This run uses the IHP SG13G2 PDK with a modified .lib file. The gates' delay, capacitance and power values were changed, so the results differ from those of the original IHP SG13G2. The other PDK files (.lef, .gds, wire RC) are unchanged.

File: src/rtl/fmdll_pkg.sv
// Shared constants and state encoding for the FMDLL feedback divider slice.
package fmdll_pkg;

    localparam int DIV_W_DEF     = 6;
    localparam int RST_RATIO_DEF = 8;
    localparam int MIN_RATIO     = 2;

    typedef enum logic {
        IDLE = 1'b0,
        RUN  = 1'b1
    } state_t;

endpackage

File: src/rtl/fb_rst_sync.sv
// Two-flop reset synchroniser: asserts asynchronously, releases on the second clk_in edge.
module fb_rst_sync (
    input  logic clk_in,
    input  logic rst_n,
    output logic rst_sync_n
);

    logic meta;
    logic sync;

    always_ff @(posedge clk_in or negedge rst_n) begin
        if (!rst_n) begin
            meta <= 1'b0;
            sync <= 1'b0;
        end else begin
            meta <= 1'b1;
            sync <= meta;
        end
    end

    assign rst_sync_n = sync;

endmodule

File: src/rtl/fb_divider.sv
// Programmable feedback divider for the DCO clock with glitch-free ratio reloads at wrap.
// Optional macro FB_DIVIDER_DUTY50_EN adds a negedge stage giving 50% duty on odd ratios.
module fb_divider
    import fmdll_pkg::*;
#(
    parameter int DIV_W     = DIV_W_DEF,
    parameter int RST_RATIO = RST_RATIO_DEF
) (
    input  logic             clk_in,
    input  logic             rst_n,
    input  logic             en,
    input  logic             load_req,
    input  logic [DIV_W-1:0] load_val,
    output logic             div_m,
    output logic             tc,
    output logic             load_ack,
    output logic             busy,
    output logic [DIV_W-1:0] ratio
);

    localparam logic [DIV_W-1:0] ONE   = DIV_W'(1);
    localparam logic [DIV_W-1:0] MIN_R = DIV_W'(MIN_RATIO);
    localparam logic [DIV_W-1:0] RST_R = DIV_W'(RST_RATIO);
    localparam logic [DIV_W:0]   ONE_X = (DIV_W+1)'(1);

    logic             rst_sync_n;
    state_t           state;
    state_t           state_next;
    logic [DIV_W-1:0] cnt;
    logic [DIV_W-1:0] cnt_next;
    logic [DIV_W-1:0] ratio_next;
    logic [DIV_W-1:0] pend_val;
    logic [DIV_W-1:0] load_clamped;
    logic             pend_valid;
    logic             wrap;
    logic             apply;
    logic             run_next;
    logic [DIV_W:0]   high_cnt;
    logic             div_pos;
    logic             div_pos_next;
    logic             tc_next;

    fb_rst_sync u_rst_sync (
        .clk_in     (clk_in),
        .rst_n      (rst_n),
        .rst_sync_n (rst_sync_n)
    );

    assign load_clamped = (load_val < MIN_R) ? MIN_R : load_val;
    assign busy         = pend_valid;

    // Outputs are registered from the next-cycle count so div_m/tc line up with cnt.
    always_comb begin
        state_next   = en ? RUN : IDLE;
        run_next     = (state_next == RUN);
        wrap         = (state == RUN) && (cnt == ratio - ONE);
        apply        = pend_valid && ((state == IDLE) || wrap);
        ratio_next   = apply ? pend_val : ratio;
        cnt_next     = '0;
        if ((state == RUN) && run_next && !wrap) begin
            cnt_next = cnt + ONE;
        end
`ifdef FB_DIVIDER_DUTY50_EN
        high_cnt     = {1'b0, ratio_next} >> 1;
`else
        high_cnt     = ({1'b0, ratio_next} + ONE_X) >> 1;
`endif
        div_pos_next = run_next && ({1'b0, cnt_next} < high_cnt);
        tc_next      = run_next && (cnt_next == ratio_next - ONE);
    end

    always_ff @(posedge clk_in or negedge rst_sync_n) begin
        if (!rst_sync_n) begin
            state    <= IDLE;
            cnt      <= '0;
            ratio    <= RST_R;
            div_pos  <= 1'b0;
            tc       <= 1'b0;
            load_ack <= 1'b0;
        end else begin
            state    <= state_next;
            cnt      <= cnt_next;
            ratio    <= ratio_next;
            div_pos  <= div_pos_next;
            tc       <= tc_next;
            load_ack <= apply;
        end
    end

    // A request landing on the apply edge wins, so it waits for the following wrap.
    always_ff @(posedge clk_in or negedge rst_sync_n) begin
        if (!rst_sync_n) begin
            pend_val   <= RST_R;
            pend_valid <= 1'b0;
        end else if (load_req) begin
            pend_val   <= load_clamped;
            pend_valid <= 1'b1;
        end else if (apply) begin
            pend_valid <= 1'b0;
        end
    end

`ifdef FB_DIVIDER_DUTY50_EN
    logic div_neg;

    // Half-cycle delayed copy stretches the shortened odd-ratio high phase to N/2.
    always_ff @(negedge clk_in or negedge rst_sync_n) begin
        if (!rst_sync_n) begin
            div_neg <= 1'b0;
        end else begin
            div_neg <= div_pos;
        end
    end

    assign div_m = div_pos | (ratio[0] & div_neg);
`else
    assign div_m = div_pos;
`endif

endmodule

File: config.mk
export PLATFORM = ihp-sg13g2
export DESIGN_NAME = fb_divider
export DESIGN_NICKNAME = d
export VERILOG_FILES = /design/src/rtl/fmdll_pkg.sv /design/src/rtl/fb_rst_sync.sv /design/src/rtl/fb_divider.sv
export SDC_FILE = /design/constraint.sdc
export NUM_CORES = 1
export LEC_CHECK = 0
export BUFFER_PORTS_ARGS = -buffer_cell sg13g2_buf_2
export CORE_MARGIN = 18
export CORE_UTILIZATION = 59
export CTS_BUF_LIST = sg13g2_buf_16
export DETAILED_ROUTE_END_ITERATION = 6
export GPL_ROUTABILITY_DRIVEN = 0
export LIB_FILES = /design/modified/sg13g2_stdcell_typ_1p20V_25C.lib
export PLACE_DENSITY = 0.81
export SLEW_MARGIN = 20
export SYNTH_ARGS = -nofsm -noshare
export SYNTH_HDL_FRONTEND = slang
export SYNTH_HIERARCHICAL = 1
export SYNTH_SLANG_ARGS = --single-unit
File: constraint.sdc
create_clock -name clk_in -period 3.7 [get_ports clk_in]
set_clock_uncertainty 0.15 [all_clocks]
set_input_delay 0.74 -clock clk_in [delete_from_list [all_inputs] [get_ports clk_in]]
set_output_delay 0.74 -clock clk_in [all_outputs]
set_load 0.005 [all_outputs]
File: ihp-sg13g2_excerpts/config.mk
# Excerpt of ihp-sg13g2/config.mk
# The design's config.mk overrides what is set with ?=.
export DONT_USE_CELLS += \
sg13g2_lgcp_1 \
sg13g2_sighold \
sg13g2_slgcp_1 \
sg13g2_dfrbp_2
export IO_PLACER_V ?= Metal2
export IO_PLACER_H ?= Metal3
export CORE_MARGIN ?= 17.5
export PLACE_DENSITY ?= 0.65
export MIN_ROUTING_LAYER    ?= Metal2
export MAX_ROUTING_LAYER    ?= Metal5
File: ihp-sg13g2_excerpts/tech.lef
# Excerpt of ihp-sg13g2/lef/sg13g2_tech.lef
LAYER Metal1
  TYPE ROUTING ;
  DIRECTION HORIZONTAL ;
  PITCH 0.42 ;
  WIDTH 0.16 ;
END Metal1
LAYER Metal2
  TYPE ROUTING ;
  DIRECTION VERTICAL ;
  PITCH 0.48 ;
  WIDTH 0.20 ;
END Metal2
LAYER Metal3
  TYPE ROUTING ;
  DIRECTION HORIZONTAL ;
  PITCH 0.42 ;
  WIDTH 0.20 ;
END Metal3
LAYER Metal4
  TYPE ROUTING ;
  DIRECTION VERTICAL ;
  PITCH 0.48 ;
  WIDTH 0.20 ;
END Metal4
LAYER Metal5
  TYPE ROUTING ;
  DIRECTION HORIZONTAL ;
  PITCH 0.42 ;
  WIDTH 0.20 ;
END Metal5
# Excerpt of ihp-sg13g2/lef/sg13g2_stdcell.lef
SITE CoreSite
  CLASS CORE ;
  SIZE 0.48 BY 3.78 ;
END CoreSite
File: ihp-sg13g2_excerpts/setRC.tcl
# Excerpt of ihp-sg13g2/setRC.tcl
# Resistance in kohm and capacitance in pF, per um of wire. Final timing uses extracted values instead.
set_layer_rc -layer Metal2 -resistance 2.53519E-03 -capacitance 1.69121E-04
set_layer_rc -layer Metal3 -resistance 1.54329E-03 -capacitance 1.82832E-04
set_layer_rc -layer Metal4 -resistance 6.31424E-04 -capacitance 1.66454E-04
set_layer_rc -layer Metal5 -resistance 6.84051E-04 -capacitance 8.57431E-05
set_wire_rc -signal -resistance 2.07259E-03 -capacitance 1.73072E-04
set_wire_rc -clock -resistance 2.48603E-03 -capacitance 1.44812E-04
File: ihp-sg13g2_excerpts/modified/cells.lib
/* modified .lib (not the original values) */
/* An excerpt, not the whole library; the values are the modified ones that the flow read. It holds,
   for a selection of cell families, the type with the most instances after synthesis of run 1. It
   also covers part of the worst setup path after synthesis of run 1. Delay tables are given for
   some arcs of that path, cut to the rows and columns near its slews and loads. Of an arc's
   conditions, only those that set its delay on the path are kept. Further tables are examples, with
   their first few index points only. Other cells, attributes and tables are omitted. */
/* /design/modified/sg13g2_stdcell_typ_1p20V_25C.lib (modified) */
library (sg13g2_stdcell_typ_1p20V_25C) {
  delay_model : table_lookup;
  capacitive_load_unit (1,pf);
  leakage_power_unit : "1pW";
  time_unit : "1ns";
  voltage_unit : "1V";
  nom_voltage : 1.2;
  power_lut_template (POWER_7x7ds1) {
    variable_1 : input_transition_time;
    variable_2 : total_output_net_capacitance;
  }
  lu_table_template (TIMING_DELAY_7x7ds1) {
    variable_1 : input_net_transition;
    variable_2 : total_output_net_capacitance;
  }
  power_lut_template (passive_POWER_7x1ds1) {
    variable_1 : input_transition_time;
  }
  cell (sg13g2_a21oi_1) {
    area : 9.072;
    cell_leakage_power : 81.2787;
    pin (Y) {
      direction : "output";
      function : "!((A1*A2)+B1)";
      max_capacitance : 0.3;
    }
    pin (A1) {
      direction : "input";
      capacitance : 0.00373726;
    }
    pin (A2) {
      direction : "input";
      capacitance : 0.00378137;
    }
    pin (B1) {
      direction : "input";
      capacitance : 0.00356908;
    }
  }
  cell (sg13g2_a221oi_1) {
    area : 14.5152;
    pin (Y) {
      direction : "output";
      function : "!((A1*A2)+(B1*B2)+C1)";
      max_capacitance : 0.3;
      timing () {
        related_pin : "C1";
        timing_sense : negative_unate;
        timing_type : combinational;
        when : "(!A1 * !A2 * B1 * !B2)";
        cell_rise (TIMING_DELAY_7x7ds1) {
          index_1 ("0.0186, 0.0966, 0.174");
          index_2 ("0.001, 0.0234");
          values ( \
            "0.0559686, 0.209654", \
            "0.0820947, 0.239366", \
            "0.100549, 0.268867" \
          );
        }
      }
    }
    pin (A1) {
      direction : "input";
      capacitance : 0.00367852;
    }
    pin (A2) {
      direction : "input";
      capacitance : 0.00372306;
    }
    pin (B1) {
      direction : "input";
      capacitance : 0.00362642;
    }
    pin (B2) {
      direction : "input";
      capacitance : 0.00374553;
    }
    pin (C1) {
      direction : "input";
      capacitance : 0.00354132;
    }
  }
  cell (sg13g2_and4_1) {
    area : 14.5152;
    cell_leakage_power : 154.947;
    pin (X) {
      direction : "output";
      function : "(A*B*C*D)";
      max_capacitance : 0.3;
      timing () {
        related_pin : "A";
        timing_sense : positive_unate;
        timing_type : combinational;
        cell_rise (TIMING_DELAY_7x7ds1) {
          index_1 ("0.0186, 0.0966");
          index_2 ("0.001, 0.0234, 0.039");
          values ( \
            "0.169537, 0.293009, 0.360905", \
            "0.214351, 0.338845, 0.406621" \
          );
        }
      }
    }
    pin (A) {
      direction : "input";
      capacitance : 0.00296221;
    }
    pin (B) {
      direction : "input";
      capacitance : 0.00311974;
    }
    pin (C) {
      direction : "input";
      capacitance : 0.00311399;
    }
    pin (D) {
      direction : "input";
      capacitance : 0.00312394;
    }
  }
  cell (sg13g2_buf_1) {
    area : 7.2576;
    cell_leakage_power : 63.9839;
    pin (X) {
      direction : "output";
      function : "A";
      max_capacitance : 0.3;
    }
    pin (A) {
      direction : "input";
      capacitance : 0.00276134;
    }
  }
  cell (sg13g2_buf_8) {
    area : 23.5872;
    pin (X) {
      direction : "output";
      function : "A";
      max_capacitance : 2.4;
      timing () {
        related_pin : "A";
        timing_sense : positive_unate;
        timing_type : combinational;
        cell_fall (TIMING_DELAY_7x7ds1) {
          index_1 ("0.0186, 0.0966, 0.174");
          index_2 ("0.001, 0.1872, 0.312");
          values ( \
            "0.09267, 0.189018, 0.241524", \
            "0.147291, 0.245418, 0.298012", \
            "0.183657, 0.284965, 0.337581" \
          );
        }
      }
    }
    pin (A) {
      direction : "input";
      capacitance : 0.0104503;
    }
  }
  cell (sg13g2_dfrbpq_1) {
    area : 48.9888;
    cell_leakage_power : 265.468;
    pin (Q) {
      direction : "output";
      function : "IQ";
      max_capacitance : 0.3;
      timing () {
        related_pin : "CLK";
        timing_sense : non_unate;
        timing_type : rising_edge;
        cell_fall (TIMING_DELAY_7x7ds1) {
          index_1 ("0.0186, 0.0966, 0.174");
          index_2 ("0.001, 0.0234");
          values ( \
            "0.165085, 0.223756", \
            "0.205327, 0.264133", \
            "0.232379, 0.291154" \
          );
        }
      }
    }
    pin (CLK) {
      direction : "input";
      capacitance : 0.00312974;
      internal_power () {
        rise_power (passive_POWER_7x1ds1) {
          index_1 ("0.0186, 0.0966, 0.174");
          values ( \
            "0.0108259, 0.0104473, 0.0104732" \
          );
        }
      }
    }
    pin (D) {
      direction : "input";
      capacitance : 0.00160417;
    }
    pin (RESET_B) {
      direction : "input";
      capacitance : 0.00574793;
    }
    ff (IQ,IQN) {
      clear : "RESET_B'";
      clocked_on : "CLK";
      next_state : "D";
    }
  }
  cell (sg13g2_inv_1) {
    area : 5.4432;
    cell_leakage_power : 57.9629;
    pin (Y) {
      direction : "output";
      function : "!(A)";
      max_capacitance : 0.3;
      timing () {
        related_pin : "A";
        timing_sense : negative_unate;
        timing_type : combinational;
        cell_rise (TIMING_DELAY_7x7ds1) {
          index_1 ("0.0186, 0.0966, 0.174");
          index_2 ("0.001, 0.0234, 0.039");
          values ( \
            "0.0257059, 0.106121, 0.160171", \
            "0.0497917, 0.159224, 0.215427", \
            "0.0618241, 0.201288, 0.264046" \
          );
        }
      }
    }
    pin (A) {
      direction : "input";
      capacitance : 0.00298215;
    }
  }
  cell (sg13g2_mux2_1) {
    area : 18.144;
    cell_leakage_power : 241.412;
    pin (X) {
      direction : "output";
      function : "(!S*A0)+(S*A1)";
      max_capacitance : 0.3;
      timing () {
        related_pin : "S";
        timing_sense : negative_unate;
        timing_type : combinational;
        when : "(A0 * !A1)";
        cell_fall (TIMING_DELAY_7x7ds1) {
          index_1 ("0.0186, 0.0966, 0.174, 0.3294");
          index_2 ("0.001, 0.0234");
          values ( \
            "0.202366, 0.298839", \
            "0.251108, 0.347476", \
            "0.282168, 0.378363", \
            "0.326722, 0.423054" \
          );
        }
      }
    }
    pin (A0) {
      direction : "input";
      capacitance : 0.00239127;
    }
    pin (A1) {
      direction : "input";
      capacitance : 0.00248076;
    }
    pin (S) {
      direction : "input";
      capacitance : 0.00434327;
    }
  }
  cell (sg13g2_nand2_2) {
    area : 10.8864;
    pin (Y) {
      direction : "output";
      function : "!(A*B)";
      max_capacitance : 0.6;
      timing () {
        related_pin : "A";
        timing_sense : negative_unate;
        timing_type : combinational;
        cell_rise (TIMING_DELAY_7x7ds1) {
          index_1 ("0.3294, 0.6408");
          index_2 ("0.001, 0.0468, 0.078");
          values ( \
            "0.0862242, 0.316563, 0.409501", \
            "0.102963, 0.427686, 0.553112" \
          );
        }
      }
    }
    pin (A) {
      direction : "input";
      capacitance : 0.00581528;
    }
    pin (B) {
      direction : "input";
      capacitance : 0.00594166;
    }
  }
  cell (sg13g2_nand4_1) {
    area : 10.8864;
    cell_leakage_power : 65.9317;
    pin (Y) {
      direction : "output";
      function : "!(A*B*C*D)";
      max_capacitance : 0.3;
      internal_power () {
        related_pin : "D";
        rise_power (POWER_7x7ds1) {
          index_1 ("0.0186, 0.0966");
          index_2 ("0.001, 0.0234, 0.039");
          values ( \
            "0.00274262, 0.00269856, 0.00269542", \
            "0.00250502, 0.0026008, 0.00254088" \
          );
        }
      }
    }
    pin (A) {
      direction : "input";
      capacitance : 0.00298587;
    }
    pin (B) {
      direction : "input";
      capacitance : 0.00313075;
    }
    pin (C) {
      direction : "input";
      capacitance : 0.00315023;
    }
    pin (D) {
      direction : "input";
      capacitance : 0.00311931;
    }
  }
  cell (sg13g2_nor2_1) {
    area : 7.2576;
    cell_leakage_power : 45.6079;
    pin (Y) {
      direction : "output";
      function : "!(A+B)";
      max_capacitance : 0.3;
    }
    pin (A) {
      direction : "input";
      capacitance : 0.00270621;
    }
    pin (B) {
      direction : "input";
      capacitance : 0.00259796;
    }
  }
  cell (sg13g2_nor2_2) {
    area : 10.8864;
    pin (Y) {
      direction : "output";
      function : "!(A+B)";
      max_capacitance : 0.3;
      timing () {
        related_pin : "A";
        timing_sense : negative_unate;
        timing_type : combinational;
        cell_rise (TIMING_DELAY_7x7ds1) {
          index_1 ("0.0186, 0.0966, 0.174");
          index_2 ("0.001, 0.0234, 0.039");
          values ( \
            "0.0449098, 0.121071, 0.172778", \
            "0.07151, 0.156064, 0.208678", \
            "0.0850331, 0.183232, 0.238916" \
          );
        }
      }
    }
    pin (A) {
      direction : "input";
      capacitance : 0.00516495;
    }
    pin (B) {
      direction : "input";
      capacitance : 0.00498784;
    }
  }
  cell (sg13g2_o21ai_1) {
    area : 9.072;
    cell_leakage_power : 115.242;
    pin (Y) {
      direction : "output";
      function : "!((A1+A2)*B1)";
      max_capacitance : 0.3;
      timing () {
        related_pin : "A1";
        timing_sense : negative_unate;
        timing_type : combinational;
        cell_rise (TIMING_DELAY_7x7ds1) {
          index_1 ("0.0186, 0.0966");
          index_2 ("0.001, 0.0234, 0.039");
          values ( \
            "0.104941, 0.351094, 0.519645", \
            "0.149697, 0.40197, 0.570965" \
          );
        }
      }
      internal_power () {
        related_pin : "B1";
        rise_power (POWER_7x7ds1) {
          index_1 ("0.0186, 0.0966");
          index_2 ("0.001, 0.0234, 0.039");
          values ( \
            "0.00158805, 0.00206962, 0.00206247", \
            "0.00144423, 0.0018483, 0.00188484" \
          );
        }
      }
    }
    pin (A1) {
      direction : "input";
      capacitance : 0.00401214;
    }
    pin (A2) {
      direction : "input";
      capacitance : 0.00397531;
    }
    pin (B1) {
      direction : "input";
      capacitance : 0.00381946;
    }
  }
  cell (sg13g2_or4_1) {
    area : 14.5152;
    cell_leakage_power : 85.6352;
    pin (X) {
      direction : "output";
      function : "(A+B+C+D)";
      max_capacitance : 0.3;
      timing () {
        related_pin : "A";
        timing_sense : positive_unate;
        timing_type : combinational;
        cell_rise (TIMING_DELAY_7x7ds1) {
          index_1 ("0.0186, 0.0966");
          index_2 ("0.001, 0.0234");
          values ( \
            "0.093219, 0.189324", \
            "0.152669, 0.248563" \
          );
        }
      }
    }
    pin (A) {
      direction : "input";
      capacitance : 0.00225143;
    }
    pin (B) {
      direction : "input";
      capacitance : 0.00217252;
    }
    pin (C) {
      direction : "input";
      capacitance : 0.00214402;
    }
    pin (D) {
      direction : "input";
      capacitance : 0.00207259;
    }
  }
  cell (sg13g2_tiehi) {
    area : 7.2576;
    cell_leakage_power : 63.292;
    pin (L_HI) {
      direction : "output";
      function : "1";
    }
  }
  cell (sg13g2_xnor2_1) {
    area : 14.5152;
    cell_leakage_power : 196.715;
    pin (Y) {
      direction : "output";
      function : "!(A^B)";
      max_capacitance : 0.3;
      timing () {
        related_pin : "A";
        timing_sense : non_unate;
        timing_type : combinational;
        cell_rise (TIMING_DELAY_7x7ds1) {
          index_1 ("0.0186, 0.0966, 0.174");
          index_2 ("0.001, 0.0234, 0.039");
          values ( \
            "0.0549401, 0.188279, 0.27911", \
            "0.0827572, 0.220769, 0.311968", \
            "0.100038, 0.248831, 0.340817" \
          );
        }
      }
    }
    pin (A) {
      direction : "input";
      capacitance : 0.00460987;
    }
    pin (B) {
      direction : "input";
      capacitance : 0.00417241;
    }
  }
}
(results with the modified .lib)
**Cells and area after synthesis of run 1, for the excerpt's cell types**

Instances and area:

| library cell | number | area (µm²) |
|---|---|---|
| dfrbpq_1 | 25 | 1224.7 |
| inv_1 | 20 | 108.9 |
| nand4_1 | 17 | 185.1 |
| o21ai_1 | 17 | 154.2 |
| nor2_1 | 17 | 123.4 |
| a21oi_1 | 12 | 108.9 |
| xnor2_1 | 9 | 130.6 |
| mux2_1 | 7 | 127.0 |
| and4_1 | 6 | 87.1 |
| a221oi_1 | 4 | 58.1 |
| or4_1 | 3 | 43.5 |
| buf_1 | 3 | 21.8 |
| buf_8 | 1 | 23.6 |
| nand2_2 | 1 | 10.9 |
| nor2_2 | 1 | 10.9 |
| tiehi | 1 | 7.3 |
| types not in the excerpt (18) | 73 | 738.3 |
| all cells | 217 | 3164.2 |

**Cell delays on the worst setup path before layout of run 1**

Ideal clock, no wire load.

- Path type: reg-to-reg
- Launch clock arrival: 0.0000 ns

Arcs:

| library cell | pins | edge in and out | input slew (ns) | fanout | load capacitance (pF) | cell delay (ns) |
|---|---|---|---|---|---|---|
| dfrbpq_1 | CLK -> Q | rise -> fall | 0.0000 | 3 | 0.0175 | 0.1987 |
| buf_8 | A -> X | fall -> fall | 0.0662 | 10 | 0.0319 | 0.1422 |
| nor2_2 | A -> Y | fall -> rise | 0.0426 | 4 | 0.0119 | 0.0913 |
| nand4_1 | D -> Y | rise -> fall | 0.0913 | 2 | 0.0067 | 0.2246 |
| a221oi_1 | A1 -> Y | fall -> rise | 0.1799 | 3 | 0.0096 | 0.2166 |
| nand4_1 | B -> Y | rise -> fall | 0.1740 | 4 | 0.0169 | 0.3745 |
| nand2_2 | A -> Y | fall -> rise | 0.3325 | 9 | 0.0341 | 0.2537 |
| mux2_2 | S -> X | rise -> fall | 0.2044 | 3 | 0.0092 | 0.3425 |
| xnor2_1 | A -> Y | fall -> rise | 0.0680 | 1 | 0.0044 | 0.0932 |
| mux2_1 | S -> X | rise -> fall | 0.1137 | 1 | 0.0034 | 0.2685 |
| a221oi_1 | C1 -> Y | fall -> rise | 0.0550 | 1 | 0.0016 | 0.0723 |

- Arrival time: 2.2780 ns
- Required time: 3.4041 ns
- Path slack: 1.1262 ns

(results with the modified .lib)
==> impl_metrics.json, run 1 <==
{
  "final_util_pct": 68.66,
  "syn_inst": 217,
  "holdPathEnd": "u_rst_sync/rst_sync_n",
  "drt_iter0_markers": 188,
  "worst_r2r_endpoint": "tc",
  "syn-num-nets": 227,
  "holdPathStages": 0,
  "clockRootBuffer": "buf_16",
  "die_w_um": 109.2,
  "die_area_sq_mm": 0.01193,
  "r2r_start": "ratio[0]",
  "grt-ovfl-total": 0,
  "slew-limit-headroom_pct": 77.44,
  "path_class": "reg2reg",
  "cts_buffer_depth": 2,
  "fin_area_sq_mm": 0.003598,
  "totalWireLength_um": 5958,
  "drive_above_1_share_pct": 11.55,
  "critPathBufInv": 3,
  "place_area_sq_mm": 0.003355,
  "layout.filler_cells": 262,
  "grt_pass1_wl_um": 9842,
  "ys_seq_area_share_pct": 38.71,
  "syn_area_sq_mm": 0.003164,
  "path_cells": "buf_1, nor2_2, nand4_1, a221oi_1, nand4_1, buf_1, buf_1, and3_1, o21ai_1, and4_1, o21ai_1, a221oi_1",
  "start_kind": "flop",
  "cts-htree-levels": 2,
  "crit_family": "simple AND/OR/NAND/NOR gates",
  "ys_ff_latch": 25,
  "top_level_ports": 20,
  "wl_metal4_um": 347,
  "reg2reg_depth": 12,
  "ctsHoldBuffers": 0,
  "worstHoldPathType": "reg2reg",
  "ctsResizeCount": 0,
  "die_h_um": 109.2,
  "drc": 0,
  "fanout_violations": 0,
  "grt_usage_pct": 7.233,
  "vias_per_cell": 6.717,
  "drv_slew": 0,
  "antenna_left": 0,
  "synth_cell_types": 34,
  "syn_avg_cell_area_sq_um": 14.58,
  "finalPower_mw": 0.8532,
  "pwr_density_cell_mw_per_mm2": 237.1,
  "routedLengthmetal2_um": 3018,
  "nWellTaps": 0,
  "endpoint_kind": "flop",
  "holdWs_ns": 0.06164,
  "grt_max_degree": 9,
  "worst_pin_slew_ns": 0.5658,
  "status": "completed",
  "critPathSlowestCell": "nand4_1",
  "grt_pass1_vias": 1659,
  "cts_made_buffers": 5,
  "dpl_worst_slack_ns": 0.4842,
  "min_period_ns": 3.391,
  "critPathMaxStageDelay_ns": 0.37,
  "clock.fmax_mhz": 294.9,
  "cpMostUsedCell": "buf_1",
  "finalWorstSetupSlack_ns": 0.3089,
  "path_clk_slew_ns": 0.03,
  "min_from": "u_rst_sync/meta",
  "timing.reg2reg.setup_slack_ns": 0.31,
  "rsz0062_at_grt": "no",
  "hold_violations": 0,
  "cts_setup_buffers": 0,
  "yosysWarnings": 4,
  "clk_latency_ns": 0.22,
  "area_growth_pct": 13.70,
  "drv_cap": 0,
  "dp.cells": 243,
  "io_buffers": 19,
  "crit_fanout": 7,
  "num_rows": 19,
  "initial_core_util_pct": 60.39,
  "leakagePower_nw": 114.1,
  "core_sq_mm": 0.005240,
  "final_nets": 260,
  "peakVddDrop_mv": 1.880,
  "dr_wl_metal3_um": 2592,
  "period_share_pct": 91.65,
  "dr_total_vias": 1686,
  "required_ns": 3.61,
  "critPathArrivalTime_ns": 3.30,
  "fin_tns_setup_ns": 0,
  "hpwl_um": 4639,
  "clock-sinks": 25,
  "antenna_found_initial": 0,
  "insertedDiodeCount": 0,
  "cts_tree": "built",
  "setup_violations": 0,
  "drt_pass1_iterations": 4,
  "final_cells": 251,
  "wl_per_cell_um": 23.74
}
==> placed cells by master, fill, tap and decap left out, drive strengths merged, types with 8 or more instances in the layout <==
cell / n
buf: 38
dfrbpq: 25
inv: 23
nor2: 18
nand4: 17
o21ai: 17
nand3: 17
nand2: 13
a21oi: 12
xnor2: 9
mux2: 9
nand2b: 8
==> sequential cells by signal (all words and copies together), names as in the netlist <==
register and flops:
div_m 1, ratio 6, busy 1, tc 1, pend_val 6, load_ack 1
u_rst_sync/rst_sync_n 1, u_rst_sync/meta 1, cnt 6, state 1
==> layer usage <==
layer | global-route usage, % | vias to the layer above | share of wire [%]
Metal1 | - | 862 | -
Metal2 | 18.73 | 764 | 51
Metal3 | 10.81 | 60 | 44
Metal4 | 0.5225 | 0 | 5.8
Metal5 | 0 | - | 0
==> how the worst max path moves through the flow <==
stage,start,endpoint,slack (ns),depth (start not counted)
final,ratio[0],tc,0.31,12
after global routing,ratio[0],tc,0.09,12
after CTS,ratio[0],tc,0.40,12
after detailed placement,ratio[0],tc,0.48,12
after global placement,ratio[0],tc,0.70,12
after floorplan,ratio[1],tc,1.13,10
==> cells in the mapped netlist, drive strengths merged <==
| master | n | area (sq um) |
|---|---|---|
| nor3 | 5 | 45.36 |
| and3 | 2 | 25.40 |
| nand3 | 17 | 154.2 |
| nand2b | 8 | 72.58 |
| nand3b | 1 | 12.70 |
| dfrbpq | 25 | 1225 |
| or3 | 2 | 27.22 |
| xor2 | 5 | 72.58 |
| tiehi | 1 | 7.258 |
| nand4 | 17 | 185.1 |
| or4 | 3 | 43.55 |
| xnor2 | 9 | 130.6 |
| inv | 20 | 108.9 |
| mux2 | 9 | 166.9 |
| nor4 | 3 | 32.66 |
| a22oi | 3 | 32.55 |
| nand2 | 13 | 97.98 |
| and2 | 5 | 45.36 |
| buf | 7 | 83.46 |
| o21ai | 17 | 154.2 |
| nor2b | 1 | 9.072 |
| a21oi | 12 | 108.9 |
| and4 | 6 | 87.09 |
| nor2 | 18 | 134.3 |
| or2 | 2 | 18.14 |
| a221oi | 4 | 58.06 |
| a21o | 2 | 25.40 |
==> worst reg2reg max path, delay by kind of cell (launching register included) <==
family                 cells  stage delay, ns
flip-flops                 1            0.23
AND/OR/NAND/NOR            5            1.31
AO/OA/AOI/OAI              4            0.83
buffers and inverters      3            0.73
==> power breakdown <==
part | internal (mW) | switching [mW]
logic | 0.0715 | 0.0923
registers | 0.386 | 0.0231
clock network | 0.188 | 0.0916
==> layout make-up <==
| type | count | area [sq um] | share of cell area (%) |
|---|---|---|---|
| Clock inverter | 3 | 16.33 | 0.4539 |
| Sequential cell | 25 | 1225 | 34.04 |
| Inverter | 20 | 108.9 | 3.026 |
| Timing Repair Buffer | 33 | 274.0 | 7.615 |
| Multi-Input combinational cell | 164 | 1740 | 48.36 |
| Tie cell | 1 | 7.258 | 0.2017 |
| Clock buffer | 5 | 226.8 | 6.304 |
==> kinds of logic (layout without fill, tap and decap cells) <==
| family | after synthesis | count (layout) | share of synthesized area, % |
|---|---|---|---|
| AO/OA/AOI/OAI | 38 | 38 | 11.98 |
| XOR/XNOR | 14 | 14 | 6.422 |
| buffers and inverters | 27 | 61 | 6.078 |
| flip-flops | 25 | 25 | 38.71 |
| multiplexers | 9 | 9 | 5.275 |
| other | 1 | 1 | 0.2294 |
| AND/OR/NAND/NOR | 103 | 103 | 31.31 |
(Power assumes the default switching activity.)
==> run 2: changes to the inputs <==
Settings changed: RECOVER_POWER set to 25.
(results with the modified .lib)
==> run 2 against run 1 <==
Fmax grew 0.10%. First-iteration DRC count did not move. Highest routed layer unchanged. Via count about the same. Cell area shrank 0.10%. Worst setup slack improved by 0.0034 ns. Largest cell class unchanged. Die area unchanged. Largest power group unchanged. Routed wire length is essentially flat. Cell count stayed put. Sequential power about the same. Clock power hardly changed. Critical endpoint unchanged.
==> impl_metrics.json, run 2 (synthesis gave the netlist of run 1 again) <==
{
  "fin_tns_setup_ns": 0,
  "dr_wl_metal3_um": 2583,
  "path_clk_slew_ns": 0.03,
  "endpoint_kind": "flop",
  "cts_setup_buffers": 0,
  "num_rows": 19,
  "wl_metal4_um": 349,
  "die_w_um": 109.2,
  "final_nets": 260,
  "area_growth_pct": 13.59,
  "hold_violations": 0,
  "drv_cap": 0,
  "setup_violations": 0,
  "peakVddDrop_mv": 1.879,
  "dr_total_vias": 1685,
  "vias_per_cell": 6.713,
  "initial_core_util_pct": 60.39,
  "core_sq_mm": 0.005240,
  "routedLengthmetal2_um": 3022,
  "drc": 0,
  "mostFrequentLayoutCell": "dfrbpq_1",
  "period_share_pct": 91.56,
  "dp.cells": 243,
  "worst_pin_slew_ns": 0.5657,
  "grt_usage_pct": 7.233,
  "die_area_sq_mm": 0.01193,
  "finalPower_mw": 0.8529,
  "start_kind": "flop",
  "cts_buffer_depth": 2,
  "antenna_found_initial": 0,
  "worstHoldPathType": "reg2reg",
  "clock.fmax_mhz": 295.2,
  "fanout_violations": 0,
  "required_ns": 3.61,
  "final_cells": 251,
  "grt_pass1_vias": 1659,
  "pwr_density_cell_mw_per_mm2": 237.3,
  "antenna_left": 0,
  "ctsHoldBuffers": 0,
  "clk_latency_ns": 0.22,
  "clockRootBuffer": "buf_16",
  "critPathArrivalTime_ns": 3.30,
  "min_period_ns": 3.388,
  "holdWs_ns": 0.06158,
  "slew-limit-headroom_pct": 77.44,
  "drv_slew": 0,
  "timing.reg2reg.setup_slack_ns": 0.31,
  "io_buffers": 19,
  "rsz0062_at_grt": "no",
  "hpwl_um": 4639,
  "path_class": "reg2reg",
  "nWellTaps": 0,
  "cts-htree-levels": 2,
  "drive_above_1_share_pct": 10.76,
  "leakagePower_nw": 114.0,
  "drt_pass1_iterations": 4,
  "cts_tree": "built",
  "cts_made_buffers": 5,
  "reg_top3": "cnt (6), pend_val (6), ratio (6)",
  "grt_pass1_wl_um": 9842,
  "grt-ovfl-total": 0,
  "crit_fanout": 7,
  "ctsResizeCount": 0,
  "grt_max_degree": 9,
  "totalWireLength_um": 5955,
  "drt_iter0_markers": 188,
  "clock-sinks": 25,
  "final_cell_mix": "dfrbpq_1 (25), inv_1 (23)",
  "top_level_ports": 20,
  "layout.filler_cells": 263,
  "status": "completed",
  "wl_per_cell_um": 23.73,
  "insertedDiodeCount": 0,
  "die_h_um": 109.2
}
## run 2: cell count changes in the layout (fill, tap and decap cells not counted)
cell   delta
buf_1     +2
buf_2     -2
## run 2: worst paths after layout
path	startpoint	endpoint	cells after the start
max	ratio[0]	tc	12
min	u_rst_sync/meta	u_rst_sync/rst_sync_n	0
max reg2reg	ratio[0]	tc	12
min reg2reg	u_rst_sync/meta	u_rst_sync/rst_sync_n	0
max in group asynchronous	u_rst_sync/rst_sync_n	cnt[1]	2
min in group asynchronous	u_rst_sync/rst_sync_n	state	0
## run 2: critical path, cell delays in order (launching register included)
cell,delay [ns]
dfrbpq_1,0.23
buf_1,0.19
nor2_2,0.13
nand4_1,0.27
a221oi_1,0.27
nand4_1,0.37
buf_1,0.28
buf_1,0.26
and3_1,0.21
o21ai_1,0.25
and4_1,0.32
o21ai_1,0.15
a221oi_1,0.15
## run 2: layout make-up
type / count / area (sq um) / share of cell area [%]
Multi-Input combinational cell: 164 / 1740 / 48.41
Sequential cell: 25 / 1225 / 34.07
Clock buffer: 5 / 226.8 / 6.310
Tie cell: 1 / 7.258 / 0.2019
Clock inverter: 3 / 16.33 / 0.4543
Timing Repair Buffer: 33 / 270.3 / 7.521
Inverter: 20 / 108.9 / 3.029
## run 2: where the power goes
group	total (mW)	switching (mW)	internal, mW
combinational	0.164	0.0923	0.0713
clock	0.280	0.0915	0.188
sequential	0.409	0.0231	0.386
total	0.853	0.207	0.646
## run 2: per-stage QoR
stage	util (%)	worst slack, ns	cell area (sq um)
after global routing	68.59	0.09373	3594
after CTS	68.66	0.3985	3598
after detailed placement	64.02	0.4842	3355
final	68.59	0.3123	3594
after global placement	64.02	0.6965	3355
after floorplan	-	1.126	3164
## run 2: metal layers
metal | part of all wire, % | track usage [%]
Metal5 | 0 | 0
Metal4 | 5.9 | 0.5225
Metal3 | 43 | 10.81
Metal2 | 51 | 18.73
==> run 3: changes to the inputs <==
Settings changed: CTS_BUF_LIST sg13g2_buf_16 to sg13g2_buf_8 sg13g2_buf_16, MAX_ROUTING_LAYER set to Metal4.
(results with the modified .lib)
==> run 3 against run 2 <==
Non-clock buffer count stayed put. Fmax is 1.8% higher. Critical path type unchanged. Critical path depth stayed put. Largest cell class unchanged. Sequential share of layout area is 1.1 points higher. Clock power is 39% lower. Critical endpoint unchanged.
==> impl_metrics.json, run 3 (synthesis gave the netlist of run 1 again) <==
{
  "critPathSlowestCell": "nand4_1",
  "critPathMaxStageDelay_ns": 0.36,
  "drt_iter0_markers": 163,
  "hpwl_um": 4639,
  "fin_area_sq_mm": 0.003485,
  "min_period_ns": 3.328,
  "num_rows": 19,
  "cts_setup_buffers": 0,
  "mostFrequentLayoutCell": "dfrbpq_1",
  "path_clk_slew_ns": 0.04,
  "final_cell_mix": "dfrbpq_1 (25), inv_1 (23)",
  "grt_max_degree": 9,
  "initial_core_util_pct": 60.39,
  "die_h_um": 109.2,
  "worst_pin_slew_ns": 0.5635,
  "holdWs_ns": 0.06457,
  "place_area_sq_mm": 0.003355,
  "cts_made_buffers": 5,
  "finalWorstSetupSlack_ns": 0.3717,
  "io_buffers": 19,
  "grt_pass1_vias": 1654,
  "die_area_sq_mm": 0.01193,
  "cts_buffer_depth": 2,
  "die_w_um": 109.2,
  "path_class": "reg2reg",
  "drv_slew": 0,
  "finalPower_mw": 0.7429,
  "required_ns": 3.64,
  "nWellTaps": 0,
  "endpoint_kind": "flop",
  "antenna_left": 0,
  "ctsHoldBuffers": 0,
  "period_share_pct": 89.95,
  "area_growth_pct": 10.15,
  "drt_pass1_iterations": 4,
  "setup_violations": 0,
  "insertedDiodeCount": 0,
  "hold_violations": 0,
  "rsz0062_at_grt": "no",
  "fanout_violations": 0,
  "slew-limit-headroom_pct": 77.53,
  "dr_total_vias": 1684,
  "drive_above_1_share_pct": 10.76,
  "totalWireLength_um": 5853,
  "clockRootBuffer": "buf_8",
  "crit_fanout": 7,
  "start_kind": "flop",
  "wl_per_cell_um": 23.32,
  "cts-htree-levels": 2,
  "clk_latency_ns": 0.24,
  "clock.fmax_mhz": 300.5,
  "cts_tree": "built",
  "top_level_ports": 20,
  "dpl_worst_slack_ns": 0.4842,
  "ctsResizeCount": 0,
  "drc": 0,
  "vias_per_cell": 6.709,
  "core_sq_mm": 0.005240,
  "drv_cap": 0,
  "grt_pass1_wl_um": 9705,
  "fin_tns_setup_ns": 0,
  "pwr_density_cell_mw_per_mm2": 213.1,
  "status": "completed",
  "reg_top3": "cnt (6), pend_val (6), ratio (6)",
  "clock-sinks": 25,
  "leakagePower_nw": 119.3,
  "cpMostUsedCell": "buf_1",
  "antenna_found_initial": 0,
  "peakVddDrop_mv": 1.899,
  "critPathArrivalTime_ns": 3.27,
  "final_nets": 260,
  "worstHoldPathType": "reg2reg",
  "path_cells": "buf_1, nor2_2, nand4_1, a221oi_1, nand4_1, buf_1, buf_1, and3_1, o21ai_1, and4_1, o21ai_1, a221oi_1",
  "grt_usage_pct": 9.974,
  "grt-ovfl-total": 0
}
==> run 3: cell count changes in the layout (fill, tap and decap cells not counted) <==
| cell | delta |
|---|---|
| buf_16 | -5 |
| buf_8 | +5 |
==> run 3: metrics by stage <==
step | utilization, % | std cells
2_1_floorplan | - | 217
3_3_place_gp | 64.02 | 243
3_5_place_dp | 64.02 | 243
4_1_cts | 66.59 | 251
5_1_grt | 66.52 | 251
6_report | 66.52 | 251
==> run 3: layer usage <==
layer   GRT usage (%)  wire length (um)  up-vias
Metal5              -                 0        -
Metal4              0               264        0
Metal3          11.08              2613       64
Metal2          18.45              2976      757
Metal1              -                 -      863
==> run 3: final timing paths <==
check	from	endpoint	slack, ns	cells past startpoint
max reg2reg	ratio[0]	tc	0.37	12
max	ratio[0]	tc	0.37	12
max in group asynchronous	u_rst_sync/rst_sync_n	cnt[1]	2.40	2
min in group asynchronous	u_rst_sync/rst_sync_n	state	0.25	0
min	u_rst_sync/meta	u_rst_sync/rst_sync_n	0.06	0
min reg2reg	u_rst_sync/meta	u_rst_sync/rst_sync_n	0.06	0
==> run 3: layout make-up <==
| class | count | area (sq um) |
|---|---|---|
| fill | 273 | 1755 |
| multi-input combinational | 164 | 1740 |
| sequential | 25 | 1225 |
| timing repair buffer | 33 | 270.3 |
| clock buffer | 5 | 117.9 |
| inverter | 20 | 108.9 |
| clock inverter | 3 | 16.33 |
| tie | 1 | 7.258 |
==> run 3: where the power goes <==
| part | internal [mW] | switching, mW |
|---|---|---|
| Sequential | 0.385 | 0.0228 |
| Clock | 0.0964 | 0.0758 |
| Combinational | 0.0713 | 0.0914 |
==> run 3: critical path, delay by kind of cell (launching register included) <==
kind | cells | cell delay, ns
and+or+nand+nor | 5 | 1.30
AOI/OAI and AO/OA | 4 | 0.77
DFF | 1 | 0.23
buffers and inverters | 3 | 0.73
